<file path="config.mk">
export PLATFORM = ihp-sg13g2
export DESIGN_NAME = home_broadcast_sequencer_flat
export DESIGN_NICKNAME = d
export VERILOG_FILES = /design/src/rtl/home_broadcast_sequencer_if.sv /design/src/rtl/home_broadcast_sequencer.sv /design/src/flat_wrapper.sv
export SDC_FILE = /design/constraint.sdc
export NUM_CORES = 1
export LEC_CHECK = 0
export BUFFER_PORTS_ARGS = -buffer_cell sg13g2_buf_2
export CAP_MARGIN = 15
export CELL_PAD_IN_SITES_DETAIL_PLACEMENT = 1
export CELL_PAD_IN_SITES_GLOBAL_PLACEMENT = 1
export CORE_ASPECT_RATIO = 0.9
export CORE_MARGIN = 25
export CORE_UTILIZATION = 47
export CTS_CLUSTER_SIZE = 5
export DETAILED_ROUTE_END_ITERATION = 16
export GPL_ROUTABILITY_DRIVEN = 0
export PLACE_DENSITY = 0.95
export SYNTH_ARGS = -nofsm -noshare
export SYNTH_HDL_FRONTEND = slang
export SYNTH_SLANG_ARGS = --single-unit
export TNS_END_PERCENT = 30
</file>
<file path="constraint.sdc">
create_clock -name clk -period 2.1 [get_ports clk]
set_input_delay 0.42 -clock clk [delete_from_list [all_inputs] [get_ports clk]]
set_output_delay 0.42 -clock clk [all_outputs]
set_load 0.05 [all_outputs]
</file>
<file path="src/rtl/home_broadcast_sequencer_if.sv">
// Bundle for the home-cell read port and the broadcast sideband of home_broadcast_sequencer.
// fsm_state exposes the sequencer FSM encoding for observation only.
interface home_broadcast_sequencer_if #(
    parameter int PARTICLE_ID_WIDTH = 7
);
    // data_valid carries no ready: stall only withholds new reads, the pipeline
    // keeps moving, and every data_valid beat must be consumed in that cycle.
    logic                         start;
    logic                         stall;
    logic [PARTICLE_ID_WIDTH-1:0] rd_count;
    logic                         rd_en;
    logic [PARTICLE_ID_WIDTH-1:0] rd_addr;
    logic                         data_valid;
    logic [PARTICLE_ID_WIDTH-1:0] particle_id;
    logic [PARTICLE_ID_WIDTH-1:0] ref_id;
    logic                         phase;
    logic                         prev_phase;
    logic                         reading_particle_num;
    logic [PARTICLE_ID_WIDTH-1:0] ref_particle_count;
    logic                         busy;
    logic                         done;
    logic [2:0]                   fsm_state;

    modport master (
        input  start, stall, rd_count,
        output rd_en, rd_addr, data_valid, particle_id, ref_id, phase, prev_phase,
               reading_particle_num, ref_particle_count, busy, done, fsm_state
    );

    modport slave (
        output start, stall, rd_count,
        input  rd_en, rd_addr, data_valid, particle_id, ref_id, phase, prev_phase,
               reading_particle_num, ref_particle_count, busy, done, fsm_state
    );
endinterface

</file>
<file path="src/rtl/home_broadcast_sequencer.sv">
// Sweeps home-cell memory once per reference particle and emits the latency-aligned sideband.
// Define HALF_SWEEP_EN to have the sweep for reference r start at address r.
module home_broadcast_sequencer #(
    parameter int PARTICLE_ID_WIDTH = 7,
    parameter int MEM_RD_LAT        = 1
) (
    input logic clk,
    input logic rst,
    home_broadcast_sequencer_if.master bus
);
    localparam int W  = PARTICLE_ID_WIDTH;
    localparam int SW = 2 * W + 3;
    // Stage layout: {num, valid, phase, ref[W], pid[W]}
    localparam logic [SW-1:0] DL_RST = {3'b000, W'(1), W'(0)};

    typedef enum logic [2:0] {
        S_IDLE     = 3'd0,
        S_NUM_WAIT = 3'd1,
        S_SWEEP    = 3'd2,
        S_SWITCH   = 3'd3,
        S_DRAIN    = 3'd4,
        S_FINISH   = 3'd5
    } state_t;

    state_t         state, state_nx;
    logic [W-1:0]   addr_q, addr_nx;
    logic [W-1:0]   ref_q, ref_nx;
    logic [W-1:0]   cnt_q, cnt_nx;
    logic           phase_q, phase_nx;
    logic           issue_num, issue_valid;
    logic [W-1:0]   issue_addr;
    logic [SW-1:0]  dl [MEM_RD_LAT];
    logic [SW-1:0]  dl_out;
    logic           dl_busy;
    logic           prev_phase_q;

    assign dl_out = dl[MEM_RD_LAT-1];

    always_comb begin
        dl_busy = 1'b0;
        for (int i = 0; i < MEM_RD_LAT; i++) dl_busy = dl_busy | dl[i][2*W+1];
    end

    always_ff @(posedge clk) begin
        if (rst) begin
            state        <= S_IDLE;
            addr_q       <= '0;
            ref_q        <= W'(1);
            cnt_q        <= '0;
            phase_q      <= 1'b0;
            prev_phase_q <= 1'b0;
            for (int i = 0; i < MEM_RD_LAT; i++) dl[i] <= DL_RST;
        end else begin
            state        <= state_nx;
            addr_q       <= addr_nx;
            ref_q        <= ref_nx;
            cnt_q        <= cnt_nx;
            phase_q      <= phase_nx;
            prev_phase_q <= dl_out[2*W];
            dl[0]        <= {issue_num, issue_valid, phase_q, ref_q, issue_addr};
            for (int i = 1; i < MEM_RD_LAT; i++) dl[i] <= dl[i-1];
        end
    end

    always_comb begin
        state_nx    = state;
        addr_nx     = addr_q;
        ref_nx      = ref_q;
        cnt_nx      = cnt_q;
        phase_nx    = phase_q;
        issue_num   = 1'b0;
        issue_valid = 1'b0;
        issue_addr  = '0;
        case (state)
            S_IDLE: begin
                if (bus.start) begin
                    issue_num = 1'b1;
                    state_nx  = S_NUM_WAIT;
                end
            end
            S_NUM_WAIT: begin
                // The count word is only trusted on the cycle its marker leaves the delay line.
                if (dl_out[2*W+2]) begin
                    cnt_nx = bus.rd_count;
                    if (bus.rd_count == '0) begin
                        state_nx = S_FINISH;
                    end else begin
                        ref_nx   = W'(1);
                        phase_nx = 1'b0;
                        addr_nx  = W'(1);
                        state_nx = S_SWEEP;
                    end
                end
            end
            S_SWEEP: begin
                if (!bus.stall) begin
                    issue_valid = 1'b1;
                    issue_addr  = addr_q;
                    if (addr_q == cnt_q) state_nx = S_SWITCH;
                    else                 addr_nx  = addr_q + 1'b1;
                end
            end
            S_SWITCH: begin
                if (ref_q == cnt_q) begin
                    state_nx = S_DRAIN;
                end else begin
                    ref_nx   = ref_q + 1'b1;
                    phase_nx = ~phase_q;
`ifdef HALF_SWEEP_EN
                    addr_nx  = ref_q + 1'b1;
`else
                    addr_nx  = W'(1);
`endif
                    state_nx = S_SWEEP;
                end
            end
            S_DRAIN: begin
                if (!dl_busy) state_nx = S_FINISH;
            end
            S_FINISH: state_nx = S_IDLE;
            default:  state_nx = S_IDLE;
        endcase
    end

    assign bus.rd_en                = issue_num | issue_valid;
    assign bus.rd_addr              = issue_addr;
    assign bus.data_valid           = dl_out[2*W+1];
    assign bus.phase                = dl_out[2*W];
    assign bus.ref_id               = dl_out[2*W-1:W];
    assign bus.particle_id          = dl_out[W-1:0];
    assign bus.reading_particle_num = dl_out[2*W+2];
    assign bus.prev_phase           = prev_phase_q;
    assign bus.ref_particle_count   = cnt_q;
    assign bus.busy                 = (state != S_IDLE) && (state != S_FINISH);
    assign bus.done                 = (state == S_FINISH);
    assign bus.fsm_state            = state;
endmodule
</file>
<file path="src/flat_wrapper.sv">
// flat-port wrapper written by rule: the top's interface ports become plain ports
module home_broadcast_sequencer_flat 
#(
    parameter int PARTICLE_ID_WIDTH = 7,
    parameter int MEM_RD_LAT        = 1
)
  (clk, rst, bus_start, bus_stall, bus_rd_count, bus_rd_en, bus_rd_addr, bus_data_valid, bus_particle_id, bus_ref_id, bus_phase, bus_prev_phase, bus_reading_particle_num, bus_ref_particle_count, bus_busy, bus_done, bus_fsm_state);
  home_broadcast_sequencer_if #(.PARTICLE_ID_WIDTH(PARTICLE_ID_WIDTH)) bus_i ();
  input logic clk;
  input logic rst;
  input wire logic [$bits(bus_i.start)-1:0] bus_start;
  input wire logic [$bits(bus_i.stall)-1:0] bus_stall;
  input wire logic [$bits(bus_i.rd_count)-1:0] bus_rd_count;
  output wire logic [$bits(bus_i.rd_en)-1:0] bus_rd_en;
  output wire logic [$bits(bus_i.rd_addr)-1:0] bus_rd_addr;
  output wire logic [$bits(bus_i.data_valid)-1:0] bus_data_valid;
  output wire logic [$bits(bus_i.particle_id)-1:0] bus_particle_id;
  output wire logic [$bits(bus_i.ref_id)-1:0] bus_ref_id;
  output wire logic [$bits(bus_i.phase)-1:0] bus_phase;
  output wire logic [$bits(bus_i.prev_phase)-1:0] bus_prev_phase;
  output wire logic [$bits(bus_i.reading_particle_num)-1:0] bus_reading_particle_num;
  output wire logic [$bits(bus_i.ref_particle_count)-1:0] bus_ref_particle_count;
  output wire logic [$bits(bus_i.busy)-1:0] bus_busy;
  output wire logic [$bits(bus_i.done)-1:0] bus_done;
  output wire logic [$bits(bus_i.fsm_state)-1:0] bus_fsm_state;
  assign bus_i.start = bus_start;
  assign bus_i.stall = bus_stall;
  assign bus_i.rd_count = bus_rd_count;
  assign bus_rd_en = bus_i.rd_en;
  assign bus_rd_addr = bus_i.rd_addr;
  assign bus_data_valid = bus_i.data_valid;
  assign bus_particle_id = bus_i.particle_id;
  assign bus_ref_id = bus_i.ref_id;
  assign bus_phase = bus_i.phase;
  assign bus_prev_phase = bus_i.prev_phase;
  assign bus_reading_particle_num = bus_i.reading_particle_num;
  assign bus_ref_particle_count = bus_i.ref_particle_count;
  assign bus_busy = bus_i.busy;
  assign bus_done = bus_i.done;
  assign bus_fsm_state = bus_i.fsm_state;
  home_broadcast_sequencer #(.PARTICLE_ID_WIDTH(PARTICLE_ID_WIDTH), .MEM_RD_LAT(MEM_RD_LAT)) u_core (.clk(clk), .rst(rst), .bus(bus_i));
endmodule
</file>
* After elaboration in Yosys (flattened, before gate mapping)
Memories as Yosys holds them, arrays and structs flattened. Cells that the tools add are included. W data, S select, Z words.
Cells by class: add/subtract/negate cells 2, equality and inequality tests 16, multiplexer cells 31, bitwise logic cells 2, reductions and logical operators 11
Operators by type and width (number):
- $mux W7 | 8
- $mux W3 | 7
- $pmux W7 S3 | 1
- $mux W17 | 1
- $reduce_or A17 Y1 | 1
- $pmux W3 S5 | 1
- $add A7 B1 Y7 const B | 2
- $eq A7 B7 Y1 | 2
- $pmux W7 S2 | 1
- $ne A2 B2 Y1 const B | 6
- $mux W1 | 11
- $logic_not A7 Y1 | 1
- $eq A3 B2 Y1 const B | 2
- $eq A3 B3 Y1 const B | 2
- $reduce_and A6 Y1 | 1
- $reduce_bool A3 Y1 | 2
- $reduce_and A5 Y1 | 1
- $ne A2 B1 Y1 const B | 2
- $reduce_and A4 Y1 | 1
- $eq A3 B1 Y1 const B | 1
- $logic_not A3 Y1 | 1
- $ne A3 B3 Y1 const B | 1
- $pmux W1 S2 | 1
- $reduce_and A2 Y1 | 1
- 4 further kinds | 4
Storage, ports and cells: register bits 26, bits in writable memories 17, logic and storage cells 69, memories kept 1
Memory list:
- u_core.dl | words 1, bits a word 17, read ports 1, clocked after Yosys merged registers in 0, wr ports 1, line home_broadcast_sequencer.sv:32 | logic [SW-1:0] dl [MEM_RD_LAT];

* Depth between registers and ports, before layout
depth after elaboration 4, depth in mapped cells 6, mapped depth without buffers 5

* Worst setup path before layout
No wires, ideal clock.
kind register to output, start register u_core.state[2], in the netlist u_core.bus.fsm_state[2], end output bus_done, arrival time 1041 ps, setup slack 639 ps, stages on the path, launching flop included 4, path buffers 1, path through dfrbpq_1 -> buf_8 -> inv_1 -> nor3_1
On the way: longest elaborated chain between the ends 1
Ends and longest elaborated chain:
- start, declared | line home_broadcast_sequencer.sv:25 | state_t state, state_nx;
- start signal, assigned | line home_broadcast_sequencer.sv:54 | state <= state_nx;
- $eq A3 B3 Y1 | line home_broadcast_sequencer.sv:135 | assign bus.done = (state == S_FINISH);
- end, declared | line flat_wrapper.sv:24 | output wire logic [$bits(bus_i.done)-1:0] bus_done;
Every way passes these cells.

* Final worst setup path
start register u_core.state[2], in the netlist u_core.bus.fsm_state[2], end output bus_rd_addr[2]
On the way: longest elaborated chain between the ends 2
Ends and longest elaborated chain:
- $eq A3 B2 Y1 | line home_broadcast_sequencer.sv:74 | case (state)
- $mux W7 | line home_broadcast_sequencer.sv:74
- end, declared | line flat_wrapper.sv:15 | output wire logic [$bits(bus_i.rd_addr)-1:0] bus_rd_addr;
Every way passes these cells.

==> results.tsv <==
metric	value	unit
cts_resized	0	
die_y	140	um
die_w	150	um
worst_ep_arrival_time	1.33	ns
p_clk_share	17.1	%
synth-seq-cells	43	
cts_inserted_buffers	9	
crit_top_cell	nor2_1	
power_leakage	200	nW
synth_top_area_share	50.1	%
ant_nets	0	
critical-path-top-delay-family	simple AND/OR/NAND/NOR gates	
synth-main-ff-cell	dfrbpq_1	
hp-class	reg -> reg	
slew_violations	0	
timing.rr.start	u_core.bus.fsm_state[0]$_SDFFE_PP0P_	
power.density	404	nW/um^2
peakVddDrop	9830	uV
synthTopCellsByArea	dfrbpq_1 50%, nand2_1 5.2%, xor2_1 4.8%	
max_freq	571	MHz
switching_share	27.5	%
min_period	1.75	ns
synth_most_common_cell	dfrbpq_1	
cts_root_buf	buf_4	
nets	373	
whs	0.266	ns
p_total	2.05	mW
grt_max_degree	9	
use_metal2	15.6	%
reg2regPathDepth	6	
max_stage_delay	0.23	ns
diodes	0	
vias_per_cell	5.65	
initial_core_util	48.9	%
grt_usage	6.48	%
netlist_area	4210	sq um
drtIter0Drc	144	
clock_path_buffers	2	
cts_tree	built	
p_seq_share	58.4	%
use_metal4	0.109	%
fp.dieArea	20900	sq um
placed_area	4920	sq um
cp-startpoint	u_core.bus.fsm_state[2]$_SDFFE_PP0P_	
postCtsHoldBufs	0	
io_buffer_count	48	
dp_hpwl	7.69	mm
setup_viol	0	
htreeDepth	3	
busiest_layer	Metal2	
grt_pass1_vias	2208	
insertion_delay	0.24	ns
avgRoutedWirePerCell	26.3	um
drive_above_1_share	18.1	%
critPathMaxFanout	7	
synth_top_area_cell	dfrbpq_1	
drv_cap	0	
nFillCells	611	
setup.worst_path.class	reg -> out	
finalClockSkew	0.00937	ns
routed_wl	9.59	mm
dr.pass1.iters	4	
postCtsSetupBuffers	0	
tns	0	ns
hp-start	u_core.addr_q[0]$_SDFFE_PP0P_	
period_share	83.4	%
pre_cts_ws	0.620	ns
switchingPower	0.563	mW
use_metal3	10.7	%
synthCells	259	
vias	2064	
rsz0062_at_grt	no	
layout_setup_ws	0.349	ns
io_pins	49	
core_area	8600	sq um
required	1.68	ns
grt.overflow.total	0	
drv_fanout	0	
clock-sinks	43	
syn2layout_area_growth	20.6	%
grt_pass1_wl	15.0	mm
placementRows	23	
synth_cell_types	35	
synth_area_per_cell	16.2	sq um
crit_cells	5	
ys_seq_area_share	50.1	%
critPathLaunchType	flip-flop	
ys_warn_count	1	
power_frac_comb	24.4	%
synth_common_cells	43 x dfrbpq_1, 30 x nand2_1, 22 x nor2_1	
cts.clk_slew.worst_paths	0.05	ns
antenna_found_initial	0	
crit_buf_inv	1	
path_cells	nor2_1 -> nand2_1 -> nor2_1 -> and2_1 -> buf_2	
hold_viol	0	
fin_area	5070	sq um
tightestPinTransition	0.303	ns
slowest_stage	dfrbpq_1	
internal-power	1.49	mW
drc	0	
endpoint_kind	output port	
status	completed	
hold_depth	1	
slew-limit-headroom	87.9	%
n_tap_cell	0	
## layout by cell type (no fill, tap or decap), types with 14 or more instances in the layout
master,instances
tiehi,43
xor2_1,14
and2_1,18
buf_2,48
dfrbpq_1,43
nand2_1,30
inv_1,19
a21oi_1,19
o21ai_1,16
nor2_1,22
## metrics by stage
stage	util [%]	cells
floorplan	-	301
global placement	57.2	351
detailed placement	57.2	351
CTS	59.0	365
global route	59.0	365
finish	59.0	365
## kinds of logic (layout without fill, tap and decap cells)
logic type | count (synthesis) | after routing | share of synthesized area [%]
and+or+nand+nor | 125 | 125 | 27.3
AOI/OAI and AO/OA | 48 | 48 | 11.3
DFF | 43 | 43 | 50.1
buffers and inverters | 24 | 88 | 4.61
xor gates and xnor gates | 14 | 14 | 4.83
muxes | 4 | 4 | 1.72
other | 1 | 43 | 0.172
## worst register-to-register path, stage delays in order, from the launching register on
cell	delay [ns]
dfrbpq_1	0.23
buf_1	0.17
nor2b_2	0.19
nand2_1	0.11
a21o_2	0.19
nor3_1	0.13
mux2_1	0.18
## flip-flops by register name, summed over array words and instances, names as in the netlist
register / flops
u_core.bus.ref_particle_count: 7
u_core.ref_q: 7
u_core.phase_q: 1
u_core.dl: 17
u_core.bus.fsm_state: 3
u_core.bus.prev_phase: 1
u_core.addr_q: 7
## worst paths after layout
path                             endpoint  slack (ns)
max                        bus_rd_addr[2]        0.35
min            u_core.dl[0][0]$_SDFF_PP0_        0.27
max reg2reg  u_core.ref_q[4]$_SDFFE_PP0P_        0.79
min reg2reg    u_core.dl[0][0]$_SDFF_PP0_        0.27
## power groups by stage
stage,registers (mW),clock network [mW],logic [mW]
2_1_floorplan,1.25,0,0.328
3_3_place_gp,1.21,0,0.479
3_5_place_dp,1.21,0,0.487
4_1_cts,1.20,0.363,0.491
5_1_grt,1.20,0.398,0.537
6_report,1.20,0.352,0.501
## cell type report
| cell class | instances | area (sq um) | area share, % |
|---|---|---|---|
| inverters | 14 | 76.2 | 1.50 |
| tie cells | 43 | 312 | 6.15 |
| repair buffers | 60 | 523 | 10.3 |
| multi-input cells | 191 | 1900 | 37.4 |
| clock buffers | 9 | 131 | 2.57 |
| flip-flops and latches | 43 | 2110 | 41.5 |
| clock inverters | 5 | 27.2 | 0.536 |
## metal layers
metal | vias up | routed length (um)
Metal3 | 32 | 4490
Metal5 | - | 0
Metal1 | 1085 | -
Metal2 | 947 | 4950
Metal4 | 0 | 147
Power figures use the tool's default switching activity.
